`src/rtl/img_stream_tx.sv`:
```
// Streams an IMG_H x IMG_W image from a 1-cycle-latency memory NUM_DIM times,
// framed by volume, frame and line markers. No backpressure on the output stream.
module img_stream_tx #(
  parameter int unsigned IMA       = 8,
  parameter int unsigned IMG_W     = 32,
  parameter int unsigned IMG_H     = 32,
  parameter int unsigned NUM_DIM   = 5,
  parameter int unsigned FRAME_GAP = 4,
  parameter int unsigned AW        = 10
) (
  input  logic           clk,
  input  logic           rst_n,
  input  logic           start,
  input  logic           abort,
  output logic           busy,
  output logic           done,
  output logic           rd_en,
  output logic [AW-1:0]  rd_addr,
  input  logic [IMA-1:0] rd_data,
  output logic [IMA-1:0] ima,
  output logic           ena_out,
  output logic           frame_start_out,
  output logic           line_start_out,
  output logic           frame_end_out,
  output logic           frame_start_dim_out,
  output logic           frame_end_dim_out
);

  localparam int unsigned NPIX = IMG_W * IMG_H;
  localparam int unsigned CW   = (IMG_W > 1) ? $clog2(IMG_W) : 1;
  localparam int unsigned RW   = (IMG_H > 1) ? $clog2(IMG_H) : 1;
  localparam int unsigned DW   = (NUM_DIM > 1) ? $clog2(NUM_DIM) : 1;
  localparam int unsigned GW   = (FRAME_GAP > 1) ? $clog2(FRAME_GAP) : 1;

  localparam logic [CW-1:0] ColLast = CW'(IMG_W - 1);
  localparam logic [RW-1:0] RowLast = RW'(IMG_H - 1);
  localparam logic [DW-1:0] DimLast = DW'(NUM_DIM - 1);
  localparam logic [GW-1:0] GapLast = GW'((FRAME_GAP > 0) ? FRAME_GAP - 1 : 0);

  typedef enum logic [2:0] {
    StIdle, StDimStart, StFrmStart, StStream, StGap, StDimEnd
  } state_e;

  state_e        state_q;
  logic [CW-1:0] col_q, col_nxt;
  logic [RW-1:0] row_q, row_nxt;
  logic [DW-1:0] dim_q;
  logic [GW-1:0] gap_q;
  logic          last_pix, next_last;

  // col_q/row_q always name the pixel currently on the output
  always_comb begin
    col_nxt = col_q + CW'(1);
    row_nxt = row_q;
    if (col_q == ColLast) begin
      col_nxt = '0;
      row_nxt = row_q + RW'(1);
    end
  end

  assign last_pix  = (col_q == ColLast) && (row_q == RowLast);
  assign next_last = (col_nxt == ColLast) && (row_nxt == RowLast);
  assign ima       = ena_out ? rd_data : '0;

  always_ff @(posedge clk or negedge rst_n) begin
    if (!rst_n) begin
      state_q             <= StIdle;
      col_q               <= '0;
      row_q               <= '0;
      dim_q               <= '0;
      gap_q               <= '0;
      busy                <= 1'b0;
      done                <= 1'b0;
      rd_en               <= 1'b0;
      rd_addr             <= '0;
      ena_out             <= 1'b0;
      frame_start_out     <= 1'b0;
      line_start_out      <= 1'b0;
      frame_end_out       <= 1'b0;
      frame_start_dim_out <= 1'b0;
      frame_end_dim_out   <= 1'b0;
    end else begin
      done                <= 1'b0;
      rd_en               <= 1'b0;
      ena_out             <= 1'b0;
      frame_start_out     <= 1'b0;
      line_start_out      <= 1'b0;
      frame_end_out       <= 1'b0;
      frame_start_dim_out <= 1'b0;
      frame_end_dim_out   <= 1'b0;
      if (abort && (state_q != StIdle)) begin
        state_q <= StIdle;
        busy    <= 1'b0;
        col_q   <= '0;
        row_q   <= '0;
        dim_q   <= '0;
        gap_q   <= '0;
        rd_addr <= '0;
      end else begin
        unique case (state_q)
          StIdle: begin
            if (start && !abort) begin
              state_q             <= StDimStart;
              busy                <= 1'b1;
              dim_q               <= '0;
              frame_start_dim_out <= 1'b1;
            end
          end
          StDimStart: begin
            state_q         <= StFrmStart;
            frame_start_out <= 1'b1;
            rd_en           <= 1'b1;
            rd_addr         <= '0;
            col_q           <= '0;
            row_q           <= '0;
          end
          StFrmStart: begin
            state_q        <= StStream;
            ena_out        <= 1'b1;
            line_start_out <= 1'b1;
            frame_end_out  <= (NPIX == 1);
            rd_en          <= (NPIX > 1);
            rd_addr        <= AW'(1);
          end
          StStream: begin
            if (last_pix) begin
              if (dim_q != DimLast) begin
                dim_q <= dim_q + DW'(1);
                if (FRAME_GAP == 0) begin
                  state_q         <= StFrmStart;
                  frame_start_out <= 1'b1;
                  rd_en           <= 1'b1;
                  rd_addr         <= '0;
                  col_q           <= '0;
                  row_q           <= '0;
                end else begin
                  state_q <= StGap;
                  gap_q   <= '0;
                end
              end else begin
                state_q           <= StDimEnd;
                frame_end_dim_out <= 1'b1;
                done              <= 1'b1;
              end
            end else begin
              col_q          <= col_nxt;
              row_q          <= row_nxt;
              ena_out        <= 1'b1;
              line_start_out <= (col_nxt == '0);
              frame_end_out  <= next_last;
              // Reads run one pixel ahead; stop once the last address has been issued
              rd_en          <= !next_last;
              if (!next_last) rd_addr <= rd_addr + AW'(1);
            end
          end
          StGap: begin
            if (gap_q == GapLast) begin
              state_q         <= StFrmStart;
              frame_start_out <= 1'b1;
              rd_en           <= 1'b1;
              rd_addr         <= '0;
              col_q           <= '0;
              row_q           <= '0;
              gap_q           <= '0;
            end else begin
              gap_q <= gap_q + GW'(1);
            end
          end
          StDimEnd: begin
            state_q <= StIdle;
            busy    <= 1'b0;
            dim_q   <= '0;
          end
          default: state_q <= StIdle;
        endcase
      end
    end
  end

endmodule

```
`config.mk`:
```
export PLATFORM = ihp-sg13g2
export DESIGN_NAME = img_stream_tx
export DESIGN_NICKNAME = d
export VERILOG_FILES = /design/src/rtl/img_stream_tx.sv
export SDC_FILE = /design/constraint.sdc
export NUM_CORES = 1
export LEC_CHECK = 0
export ABC_CLOCK_PERIOD_IN_PS = 1000
export BUFFER_PORTS_ARGS = -buffer_cell sg13g2_buf_4
export CAP_MARGIN = 20
export CORE_MARGIN = 20
export CORE_UTILIZATION = 51
export CTS_CLUSTER_SIZE = 8
export DETAILED_ROUTE_END_ITERATION = 8
export MAX_ROUTING_LAYER = Metal4
export PLACE_DENSITY = 0.88
export SYNTH_ARGS = -nofsm -noshare
export SYNTH_HDL_FRONTEND = slang
export SYNTH_SLANG_ARGS = --single-unit
```
`constraint.sdc`:
```
create_clock -name clk -period 1 [get_ports clk]
set_input_delay 0.3 -clock clk [delete_from_list [all_inputs] [get_ports clk]]
set_output_delay 0.3 -clock clk [all_outputs]
set_load 0.1 [all_outputs]
```
**Word-level counts from Yosys, hierarchy flattened**

Index checks and enable logic that the tools add are counted.

- Reductions and logical operators: 21
- Muxes and demuxes: 56
- Add/subtract/negate cells: 5
- Equal/unequal tests: 17

Operator list:

| cell | count |
|---|---|
| 10-bit 2-to-1 mux | 4 |
| 10-bit one-hot mux with 4 select lines | 1 |
| 5-bit 2-to-1 mux | 7 |
| 5-bit one-hot mux with 3 select lines | 2 |
| 3-bit 2-to-1 mux | 8 |
| 1-bit 2-to-1 mux | 21 |
| 3-bit inequality test, second input constant | 7 |
| 5-bit == test, second input constant | 4 |
| 3-bit one-hot mux with 5 select lines | 1 |
| 10-bit by 1-bit adder with 10-bit output, second input constant | 1 |
| 5-bit by 1-bit adder with 5-bit output, second input constant | 2 |
| 3-bit one-hot mux with 3 select lines | 1 |
| 3-bit AND reduction | 3 |
| 3-bit nonzero test | 3 |
| 2-bit 2-to-1 mux | 4 |
| 8-bit 2-to-1 mux | 1 |
| 1-bit one-hot mux with 2 select lines | 4 |
| 4-bit AND reduction | 2 |
| 4-bit nonzero test | 2 |
| 3-bit by 2-bit == test with 1-bit output, second input constant | 2 |
| 3-bit == test, second input constant | 2 |
| 5-bit logical NOT | 1 |
| 5-bit nonzero test | 1 |
| 1-bit logical AND | 4 |
| 10 further kinds | 11 |

- Logic and storage cells: 113
- Register bits after elaboration: 36
- Output and inout bits: 27
- Input port bits: 12

**Logic depth before layout (Yosys ltp)**

Gate-level depths: netlist of run 1.

- Depth in word-level cells: 8
- Mapped depth: 8
- Gate-level depth less buffers: 5

**Least setup slack after synthesis of run 1**

OpenSTA, ideal clock, no wires.

- Path kind: reg2reg
- From: reg rd_addr[2]
- To: reg rd_addr[7]
- Arrival: 1.271 ns
- Clock period less this slack: 1.392 ns
- Required time: 0.879 ns
- Setup slack: -0.392 ns
- Cell stages (with the launch flop): 6
- Path through: dfrbpq_1 and3_2 and3_2 nand4_1 a21o_1 a21o_1

- Word-level cells in the longest chain between the ends: 5

RTL lines:

| element | line | text |
|---|---|---|
| start, declared | 18 | `output logic [AW-1:0] rd_addr,` |
| start signal, assigned | 153 | `if (!next_last) rd_addr <= rd_addr + AW'(1);` |
| 10-bit by 1-bit adder with 10-bit output | 153 |  |
| 10-bit 2-to-1 mux | 153 |  |
| 10-bit 2-to-1 mux | 126 | `if (last_pix) begin` |
| 10-bit one-hot mux with 4 select lines | 100 | `unique case (state_q)` |
| 10-bit 2-to-1 mux | 91 | `if (abort && (state_q != StIdle)) begin` |

No other way between the ends. The select of a mux whose other input is x is not followed.
A chain may end at the register's enable or synchronous reset.

**Worst setup path in the final report of run 1**

- From: reg row_q[2]
- To: reg rd_addr[7]

- Word-level cells in the longest chain between the ends: 6
- Elaborated cells between the ends (all ways): 9
- Those cells by class: 1 x add/sub; 4 x eq/ne; 1 x mux; 3 x reduce/logical

RTL lines:

| element | line | text |
|---|---|---|
| start, declared | 46 | `logic [RW-1:0] row_q, row_nxt;` |
| start signal, assigned | 147 | `row_q <= row_nxt;` |
| 5-bit by 1-bit adder with 5-bit output | 57 | `row_nxt = row_q + RW'(1);` |
| 5-bit 2-to-1 mux | 55 | `if (col_q == ColLast) begin` |
| 5-bit == test | 62 | `assign next_last = (col_nxt == ColLast) && (row_nxt == RowLast);` |
| 1-bit logical AND | 62 |  |
| 3-bit inequality test (no line) | - |  |
| 4-bit AND reduction (no line) (*) | - |  |

Mark *: on every way between the ends. The rest lies on a longest branch, timed or not.

==> summary.md, run 1 <==
| Metric | Value |
|---|---|
| Post-synth net total | `between 200 and 300` |
| Peak supply drop | `7.984 mV` |
| Grt total ovfl | `0` |
| Initial core utilization | `between 50% and 60%` |
| Tap cells | `0` |
| Max-cap violations | `0` |
| CTS clock-pin slew for the worst setup and hold paths | `roughly 0.050 ns` |
| # fillers | `around 240` |
| Worst EP required | `between 1 and 1.5 ns` |
| Worst-skew pair later-pin latency | `0.23 ns` |
| CTS buffer count | `9` |
| Critical Path End Type | `flop` |
| Initial antenna violation count | `0` |
| Synthesis-to-finish area growth | `49.76%` |
| Worst hold endpoint | `state_q[2]` |
| Setup tns final | `-5.070 ns` |
| Residual DRC | `0` |
| Clk root buf | `buf_4` |
| Leak | `around 160 nW` |
| WL/cell | `28.58 um` |
| Crit path DAT | `about 1.4 ns` |
| Final #Nets | `between 300 and 400` |
| Pwr Density | `about 890 nW/um^2` |
| Fraction of layout cells with a size suffix above 1 | `around 37%` |
| Outcome | `complete, but fails checks` |
| Row cnt | `22` |
| Area of the multi-input gates | `1863 sq um` |
| Deepest clock path buffer count | `2` |
| Seq. cell area | `1794 sq um` |
| Endpoints failing setup | `41` |
| CP max stage cell | `dfrbpq_1` |
| Max-fanout violation count | `0` |
| Switching share of power | `around a third` |
| Hold depth | `2` |
| Die Area | `15930 sq um` |
| Yosys reg bits | `36` |
| Final GP Congestion | `between 0.7 and 0.8` |
| Router iterations before antenna repair | `4` |
| Seq pwr share | `between 40% and 50%` |
| WHS | `roughly 0.24 ns` |
| Unique masters post-synth | `35` |
| Ys flop type | `dfrbpq_1` |
| Largest stage delay, worst path | `0.21 ns` |
| Min-Delay Startpoint | `abort` |
| Violated checks | `setup timing` |
| First-pass GRT wire length | `15.57 mm` |
| Worst-path cell chain | `and4_1 > buf_2 > nand3_1 > buf_4 > buf_8 > nand4_1 > nor3_1 > a21o_1` |
| Reg2reg setup slack | `-0.25 ns` |
| Gr usage total | `between 10% and 20%` |
| Cell area after synthesis | `roughly 3800 sq um` |
| Sequential share of the synthesized area | `between 40% and 50%` |
| Mapped Cells | `approximately 240` |
| Startpoint types | `flop` |
| Initial DRC Count | `around 210` |
| Synth Area per Inst | `about 16 sq um` |
| Largest cells by area after synthesis | `dfrbpq_1, o21ai_1, and2_1` |
| Slew @ Worst Pin | `0.2257 ns` |
| Reg2reg start | `row_q[2]` |
| Yosys warnings | `1` |
| Clk pwr share | `between 10% and 20%` |
| Routed via count | `~2600` |
| Die height | `126.2 um` |
| H-tree lvl count | `3` |
| Port-buffer cells | `38` |
| CTS Hold Bufs | `0` |
| # IOs | `39` |
| N_diodes | `0` |
| Worst Path Max Fanout | `4` |
| Final Hold Vio Count | `0` |
| Worst Hold Class | `primary input to flop` |
| Gate power share | `~40%` |
| Final Skew | `0.009946 ns` |
| Slew headroom | `between 90% and 100%` |
| Count leader, synth | `dfrbpq_1` |
| RSZ-0062 raised after global routing | `yes` |
| Internal Power | `between 0.003 and 0.004 W` |
| Core area | `about 7100 sq um` |
| Post-DRT Antenna Nets | `0` |
| Detail Placement HPWL | `about 6.4 mm` |
| Period minus WS final | `about 1.2 ns` |
| Fin crit share | `124.8%` |
| Reg2Reg Depth | `8` |
| TritonCTS clock tree | `built` |
| Share of the synthesized area in the top cell type | `between 40 and 50%` |
| WL final | `around 11 mm` |
| Sw Pwr | `between 0.0015 and 0.002 W` |
| Avg Vias per Cell | `6.765` |
| Reg-to-reg endpoint | `rd_addr[7]` |
| Number of global-route vias before repair | `approximately 2300` |
| List of most frequent post-synthesis cells | `dfrbpq_1, o21ai_1, nand2_1, and2_1, inv_1` |
| Setup WS post-layout | `-0.2479 ns` |
| CTS sink count | `36` |
| Synth area leader | `dfrbpq_1` |
| Crit path kind | `flop to flop` |
| Die Span X | `approximately 130 um` |
| Largest net degree at the start of global routing | `9` |
| Max Freq | `~800 MHz` |
| Slew Viols, Final | `0` |
worst max path at each step:
stage                     from  cells past startpoint    endpoint
CTS                   row_q[1]                      6    col_q[4]
global route          row_q[2]                      8  rd_addr[7]
finish                row_q[2]                      8  rd_addr[7]
global placement         abort                      7  rd_addr[2]
detailed placement       abort                      7  rd_addr[2]
floorplan           rd_addr[1]                      5  rd_addr[7]
timing repair:
| action | 4_1_cts | 5_1_grt |
|---|---|---|
| setup buffers | 13 | 10 |
| pin swaps | 35 | 23 |
| resized for setup | 45 | 34 |
| setup endpoints to repair | 38 | 44 |
cells by family after synthesis:
| logic type | share of synthesized area, % |
|---|---|
| simple gates | 27.85 |
| compound gates | 15.97 |
| flops | 46.51 |
| buf+inv | 7.848 |
| mux | 1.436 |
| xor+xnor | 0.3828 |
critical path, delay by kind of cell (launching register included):
kind | cells | cell delay, ns
DFF | 1 | 0.21
buffers and inverters | 3 | 0.30
AOI/OAI and AO/OA | 1 | 0.12
and+or+nand+nor | 4 | 0.50
sequential cells by signal, indices dropped and copies added (netlist names), 2 cells and up:
signal and cells:
gap_q 2, state_q 3, rd_addr 10, col_q 5
dim_q 3, row_q 5
metrics by stage:
stage	util [%]	total power [W]	instance area [sq um]	cells	setup WS [ns]
2_1_floorplan	-	0.003416	3832	242	-0.1483
3_3_place_gp	68.36	0.003901	4884	346	-0.09030
3_5_place_dp	68.36	0.003966	4884	346	-0.1594
4_1_cts	75.95	0.004850	5427	375	-0.1138
5_1_grt	79.48	0.005246	5679	383	-0.2953
6_report	79.48	0.005077	5679	383	-0.2479
area by class of cell:
type	count	area share [%]
inverters	17	1.693
clock inverters	4	0.3834
multi-input cells	174	32.81
flip-flops and latches	36	31.60
clock buffers	12	2.684
repair buffers	140	30.83
per-layer routing:
metal / routed length [um] / track usage (%) / vias to the layer above / part of all wire [%]
Metal1: - / - / 1159 / -
Metal2: 5493 / 24.91 / 1201 / 50
Metal3: 4042 / 11.20 / 231 / 37
Metal4: 1410 / 1.022 / 0 / 13
Metal5: 0 / - / - / 0
layout by cell type, fill, tap and decap left out, types with 5 or more instances in the layout:
cell type	count
nand3_1	15
nand2b_1	7
buf_8	25
buf_4	39
dfrbpq_1	19
and2_1	8
inv_1	19
a22oi_1	9
nand2_2	7
nor2_1	10
and2_2	8
buf_1	68
dfrbpq_2	17
a21oi_2	9
nand2_1	11
nor3_1	8
a21o_1	9
buf_2	18
nand4_1	5
o21ai_1	22
a21oi_1	6
power by group through the flow:
stage | clock (W) | sequential, W | combinational, W
finish | 0.000753 | 0.00230 | 0.00203
global route | 0.000822 | 0.00231 | 0.00211
CTS | 0.000738 | 0.00229 | 0.00182
detailed placement | 0 | 0.00231 | 0.00166
global placement | 0 | 0.00230 | 0.00160
floorplan | 0 | 0.00264 | 0.000776
No activity file was read; power rests on OpenSTA's default activity.
==> run 2, diff against run 1 <==
--- a/config.mk
+++ b/config.mk
@@ -8,12 +8,14 @@
 export ABC_CLOCK_PERIOD_IN_PS = 1000
 export BUFFER_PORTS_ARGS = -buffer_cell sg13g2_buf_4
 export CAP_MARGIN = 20
+export CELL_PAD_IN_SITES_DETAIL_PLACEMENT = 0
+export CELL_PAD_IN_SITES_GLOBAL_PLACEMENT = 1
 export CORE_MARGIN = 20
-export CORE_UTILIZATION = 51
+export CORE_UTILIZATION = 40
 export CTS_CLUSTER_SIZE = 8
 export DETAILED_ROUTE_END_ITERATION = 8
 export MAX_ROUTING_LAYER = Metal4
-export PLACE_DENSITY = 0.88
+export PLACE_DENSITY = 0.87
 export SYNTH_ARGS = -nofsm -noshare
 export SYNTH_HDL_FRONTEND = slang
 export SYNTH_SLANG_ARGS = --single-unit
==> summary.md, run 2 (synthesis results as in run 1) <==
| Metric | Value |
|---|---|
| TritonCTS clock tree | `built` |
| Routed via count | `2156 (-17%)` |
| Row cnt | `25 (+14%)` |
| Top reg by flops | `rd_addr` |
| Endpoints failing setup | `38 (-7.3%)` |
| Slew headroom | `93.54% (+2.5 points)` |
| CTS buffer count | `9 (unchanged)` |
| Outcome | `complete, but fails checks` |
| Die height | `137.4 um (+8.8%)` |
| Biggest registers after layout | `rd_addr: 10 flops, col_q: 5 flops, row_q: 5 flops` |
| Dpl cells | `344 (-0.58%)` |
| Period minus WS final | `1.082 ns (-0.1663 ns)` |
| Max-fanout violation count | `0 (unchanged)` |
| Worst-path cell chain | `and4_1 > and4_2 > a22oi_1 > buf_4 > o21ai_1 > a21o_1` |
| Gr usage total | `8.359% (-3.9 points)` |
| Finished Layout Cells | `380 (-0.78%)` |
| Clk root buf | `buf_4` |
| Final Hold Vio Count | `0 (unchanged)` |
| WL/cell | `22.10 um (-23%)` |
| Slew @ Worst Pin | `0.1619 ns (-0.06376 ns)` |
| Fin crit share | `108.2% (-17 points)` |
| WL final | `8.397 mm (-23%)` |
| CTS Hold Bufs | `0 (unchanged)` |
| Reg2reg setup slack | `-0.08 ns (+0.17 ns)` |
| Final Skew | `0.008083 ns (-0.001864 ns)` |
| Die Span X | `137.4 um (+8.8%)` |
| Initial antenna violation count | `0 (unchanged)` |
| CTS sink count | `36 (unchanged)` |
| Worst EP required | `1.11 ns (about the same)` |
| Initial DRC Count | `116 (-45%)` |
| Seq. cell area | `1791 sq um (-0.20%)` |
| CP max stage cell | `and4_2` |
| Power, Total | `0.004941 W (-2.7%)` |
| # IOs | `39 (unchanged)` |
| Leak | `272.5 nW (+75%)` |
| Area of the multi-input gates | `1851 sq um (-0.68%)` |
| Initial core utilization | `41.39% (-12 points)` |
| Max Freq | `924.5 MHz (+15%)` |
| # fillers | `466 (+93%)` |
| Tap cells | `0 (unchanged)` |
| Die Area | `18870 sq um (+18%)` |
| Max-cap violations | `0 (unchanged)` |
| Detail Placement HPWL | `6.096 mm (-4.7%)` |
| Avg Vias per Cell | `5.674 (-16%)` |
| Synthesis-to-finish area growth | `46.79%` |
| Fraction of layout cells with a size suffix above 1 | `35.26% (-2.1 points)` |
| Router iterations before antenna repair | `4 (unchanged)` |
| Deepest clock path buffer count | `2 (unchanged)` |
| Number of global-route vias before repair | `2131 (-7.7%)` |
| Critical Path End Type | `flop` |
| Peak supply drop | `8.402 mV (+5.2%)` |
| Most frequent cells in the layout | `buf_1, buf_4, o21ai_1, buf_2, dfrbpq_1` |
| Worst Path Max Fanout | `8 (+4)` |
| Residual DRC | `0 (unchanged)` |
| Final GP Congestion | `0.7102 (+0.87%)` |
| First-pass GRT wire length | `13.02 mm (-16%)` |
| RSZ-0062 raised after global routing | `yes` |
| CTS clock-pin slew for the worst setup and hold paths | `0.05 ns (about the same)` |
| Final #Nets | `387 (-0.77%)` |
| H-tree lvl count | `3 (unchanged)` |
| Slew Viols, Final | `0 (unchanged)` |
| Post-DRT Antenna Nets | `0 (unchanged)` |
| Largest net degree at the start of global routing | `9 (unchanged)` |
| Core area | `9163 sq um (+28%)` |
| Worst Hold Class | `primary input to asynchronous set/reset pin` |
| Finished Core Util | `60.75% (-19 points)` |
| Port-buffer cells | `38 (unchanged)` |
| Setup WS post-layout | `-0.08163 ns (+0.1663 ns)` |
| Violated checks | `setup timing` |
| WHS | `0.2860 ns (+0.04765 ns)` |
| N_diodes | `0 (unchanged)` |
| Crit path kind | `flop to flop` |
| Grt total ovfl | `0 (unchanged)` |
| Crit path DAT | `1.19 ns (-0.17 ns)` |
| Largest stage delay, worst path | `0.24 ns (+0.03 ns)` |
| Worst-skew pair later-pin latency | `0.23 ns (about the same)` |
| Max reg flops | `10 (unchanged)` |
| Startpoint types | `flop` |
| Pwr Density | `887.7 nW/um^2 (-0.70%)` |
| Commonest non-fill, non-tap cell in the layout | `buf_1` |
-- run 2: cell types whose count changed in the layout (fill, tap and decap cells not counted), moves of 2 or more --
cell,before,now
a21oi_1,6,9
a21oi_2,9,6
buf_16,2,4
buf_2,18,22
buf_8,25,15
dfrbpq_1,19,21
dfrbpq_2,17,15
nand2_1,11,14
nand2_2,7,4
nor2_1,10,8
nor2_2,4,6
-- run 2: path summary, 6_finish.rpt --
path	from	endpoint	cells past startpoint
min in group clk	abort	frame_start_out	3
max	row_q[0]	row_q[1]	6
min	rst_n	ena_out	1
max reg2reg	row_q[0]	row_q[1]	6
max in group asynchronous	rst_n	col_q[1]	2
min reg2reg	row_q[4]	row_q[4]	2
-- run 2: per-layer routing --
metal	track usage (%)	vias up	wire, um
Metal4	0	0	297
Metal3	8.813	53	3517
Metal5	-	-	0
Metal2	16.11	949	4582
Metal1	-	1154	-
-- run 2: area by class of cell --
cell class	instances	share of cell area [%]
sequential	36	32.17
clock buffer	12	2.738
timing repair buffer	137	29.76
inverter	17	1.695
clock inverter	4	0.3911
multi-input combinational	174	33.25
-- run 2: where the power goes --
part,switching (W),internal [W]
clock network,0.000351,0.000375
registers,0.000109,0.00219
logic,0.00111,0.000810
-- run 2: timing repair --
| item | CTS | global route |
|---|---|---|
| gates resized for setup | 45 | 21 |
| hold endpoints to repair | 0 | 0 |
| pin swaps | 23 | 19 |
| setup buffers | 13 | 8 |
| cloned | 0 | 0 |
| setup endpoints to repair | 43 | 43 |
-- run 2: metrics by stage --
| stage | setup TNS [ns] | area, sq um | worst slack [ns] |
|---|---|---|---|
| global route | -3.617 | 5567 | -0.1380 |
| finish | -1.467 | 5567 | -0.08163 |
| floorplan | -0.2469 | 3832 | -0.1483 |
| global placement | -2.291 | 4826 | -0.1488 |
| CTS | -1.180 | 5387 | -0.06736 |
| detailed placement | -2.774 | 4826 | -0.1457 |
-- run 2: critical path, delay by kind of cell, from the launching register on --
kind,cells,cell delay [ns]
buffers and inverters,1,0.12
flip-flops,1,0.19
AND/OR/NAND/NOR,2,0.41
AO/OA/AOI/OAI,3,0.25
==> run 3, diff against run 2 <==
--- a/config.mk
+++ b/config.mk
@@ -16,6 +16,7 @@
 export DETAILED_ROUTE_END_ITERATION = 8
 export MAX_ROUTING_LAYER = Metal4
 export PLACE_DENSITY = 0.87
+export SETUP_SLACK_MARGIN = 0.05
 export SYNTH_ARGS = -nofsm -noshare
 export SYNTH_HDL_FRONTEND = slang
 export SYNTH_SLANG_ARGS = --single-unit
==> summary.md, run 3 (synthesis results as in run 1) <==
| Metric | Value |
|---|---|
| Final GP Congestion | `0.6162 (-13%)` |
| Gr usage total | `8.572% (+0.21 points)` |
| Peak supply drop | `10.37 mV (+23%)` |
| Largest net degree at the start of global routing | `9 (unchanged)` |
| Commonest non-fill, non-tap cell in the layout | `buf_1` |
| Worst Path Buf+Inv | `1 (unchanged)` |
| Residual DRC | `0 (unchanged)` |
| Deepest clock path buffer count | `2 (unchanged)` |
| Row cnt | `25 (unchanged)` |
| Router iterations before antenna repair | `4 (unchanged)` |
| Switching share of power | `31.80% (about the same)` |
| Clk root buf | `buf_4` |
| Core area | `9163 sq um (unchanged)` |
| Placed cell area | `4932 sq um (+2.2%)` |
| Clk pwr share | `14.5% (-0.2 points)` |
| Die Area | `18870 sq um (unchanged)` |
| Detail Placement HPWL | `6.100 mm (about the same)` |
| Slew @ Worst Pin | `0.2344 ns (+0.07248 ns)` |
| Worst-skew pair later-pin latency | `0.22 ns (about the same)` |
| CTS clock-pin slew for the worst setup and hold paths | `0.05 ns (about the same)` |
| N_diodes | `0 (unchanged)` |
| Endpoints failing setup | `38 (unchanged)` |
| Initial antenna violation count | `0 (unchanged)` |
| CP max stage cell | `and4_2` |
| Avg Vias per Cell | `5.683 (+0.16%)` |
| Critical Path End Type | `flop` |
| CTS sink count | `36 (unchanged)` |
| H-tree lvl count | `3 (unchanged)` |
| Final #Nets | `386 (-0.26%)` |
| WL/cell | `22.70 um (+2.7%)` |
| Crit path kind | `flop to flop` |
| Port-buffer cells | `38 (unchanged)` |
| Largest stage delay, worst path | `0.24 ns (about the same)` |
| Worst EP required | `1.10 ns (about the same)` |
| # IOs | `39 (unchanged)` |
| Initial core utilization | `41.39% (unchanged)` |
| Crit path DAT | `1.21 ns (+0.02 ns)` |
| Tap cells | `0 (unchanged)` |
| Max-fanout violation count | `0 (unchanged)` |
| CTS buffer count | `9 (unchanged)` |
| Seq pwr share | `46.1% (-0.3 points)` |
| Initial DRC Count | `101 (-13%)` |
| WL final | `8.579 mm (+2.2%)` |
| First-pass GRT wire length | `13.46 mm (+3.3%)` |
| Routed via count | `2148 (-0.37%)` |
| Delay-heaviest family, CP | `simple AND/OR/NAND/NOR gates` |
| Worst Path Max Fanout | `8 (unchanged)` |
| Internal Power | `0.003409 W (+1.1%)` |
| Slew Viols, Final | `0 (unchanged)` |
| Fin crit share | `110.2% (+2.1 points)` |
| Setup WS post-layout | `-0.1023 ns (-0.02065 ns)` |
| Sw Pwr | `0.001589 W (+1.2%)` |
| Pwr Density | `874.5 nW/um^2 (-1.5%)` |
| Outcome | `complete, but fails checks` |
| Finished Core Util | `62.38% (+1.6 points)` |
| Violated checks | `setup timing` |
| TritonCTS clock tree | `built` |
| Max reg flops | `10 (unchanged)` |
| CTS Hold Bufs | `0 (unchanged)` |
| Post-DRT Antenna Nets | `0 (unchanged)` |
| Max Freq | `907.2 MHz (-1.9%)` |
| Top reg by flops | `rd_addr` |
| Period minus WS final | `1.102 ns (+0.02065 ns)` |
| Grt total ovfl | `0 (unchanged)` |
| Final instance area | `5715 sq um (+2.7%)` |
| Fraction of layout cells with a size suffix above 1 | `38.62% (+3.4 points)` |
| RSZ-0062 raised after global routing | `yes` |
| Number of global-route vias before repair | `2184 (+2.5%)` |
| Leak | `267.0 nW (-2.0%)` |
| Slew headroom | `90.65% (-2.9 points)` |
| Final Hold Vio Count | `0 (unchanged)` |
| Startpoint types | `flop` |
| Die Span X | `137.4 um (unchanged)` |
| Max-cap violations | `0 (unchanged)` |
| Biggest registers after layout | `rd_addr: 10 flops, col_q: 5 flops, row_q: 5 flops` |
| Worst Hold Class | `primary input to asynchronous set/reset pin` |
| Gate power share | `39.5% (+0.7 points)` |
| Synthesis-to-finish area growth | `50.72%` |
| # fillers | `479 (+2.8%)` |
| Most frequent cells in the layout | `buf_1, buf_4, o21ai_1, inv_1, buf_2` |
| Final Skew | `0.007972 ns (-0.0001107 ns)` |
| Worst-path cell chain | `and4_1 > and4_2 > a22oi_1 > buf_4 > o21ai_1 > mux2_1` |
| Die height | `137.4 um (unchanged)` |
-- run 3: cell count changes in the layout (fill, tap and decap cells not counted), moves of 3 or more --
cell,previous run,this run
dfrbpq_2,15,19
dfrbpq_1,21,17
buf_8,15,19
buf_1,68,62
nand2_2,4,7
nand2_1,14,11
-- run 3: area by class of cell --
type / instances / area [sq um] / area share, %
repair buffers: 136 / 1787 / 31.27
flip-flops and latches: 36 / 1798 / 31.46
clock buffers: 11 / 145.2 / 2.540
multi-input cells: 174 / 1869 / 32.70
clock inverters: 4 / 21.77 / 0.3810
inverters: 17 / 94.35 / 1.651
-- run 3: power by group through the flow --
stage	Combinational (W)	Sequential, W	Clock [W]
after global routing	0.00210	0.00232	0.000783
after detailed placement	0.00165	0.00230	0
after floorplan	0.000818	0.00264	0
after global placement	0.00164	0.00230	0
final	0.00197	0.00230	0.000722
after CTS	0.00185	0.00229	0.000739
-- run 3: worst paths after layout --
path                           from          to  slack [ns]  cells past startpoint
max in group asynchronous     rst_n    row_q[4]        0.46                      2
min in group clk           gap_q[1]    gap_q[1]        0.31                      2
max                        row_q[4]    row_q[2]       -0.10                      6
min reg2reg                gap_q[1]    gap_q[1]        0.31                      2
max reg2reg                row_q[4]    row_q[2]       -0.10                      6
min                           rst_n  state_q[1]        0.29                      1
-- run 3: timing repair --
| item | in CTS | in global routing |
|---|---|---|
| setup buffers | 9 | 8 |
| pin swaps | 30 | 20 |
| cloned | 0 | 0 |
| setup endpoints to repair | 46 | 46 |
| gates resized for setup | 44 | 26 |
-- run 3: stage by stage --
stage | power (W) | instances | TNS [ns] | setup WS [ns] | hold slack [ns]
2_1_floorplan | 0.003463 | 242 | -0.2456 | -0.1483 | 0.2621
3_3_place_gp | 0.003935 | 346 | -1.604 | -0.09778 | 0.2917
3_5_place_dp | 0.003952 | 346 | -2.153 | -0.1245 | 0.2934
4_1_cts | 0.004876 | 370 | -1.776 | -0.09612 | 0.2888
5_1_grt | 0.005201 | 378 | -4.013 | -0.1790 | 0.2823
6_report | 0.004998 | 378 | -1.616 | -0.1023 | 0.2920
-- run 3: routing by layer --
| layer | wire, um | up-vias | global-route usage, % |
|---|---|---|---|
| Metal1 | - | 1151 | - |
| Metal2 | 5042 | 972 | 16.40 |
| Metal3 | 3389 | 25 | 9.126 |
| Metal4 | 147 | 0 | 0 |
| Metal5 | 0 | - | - |
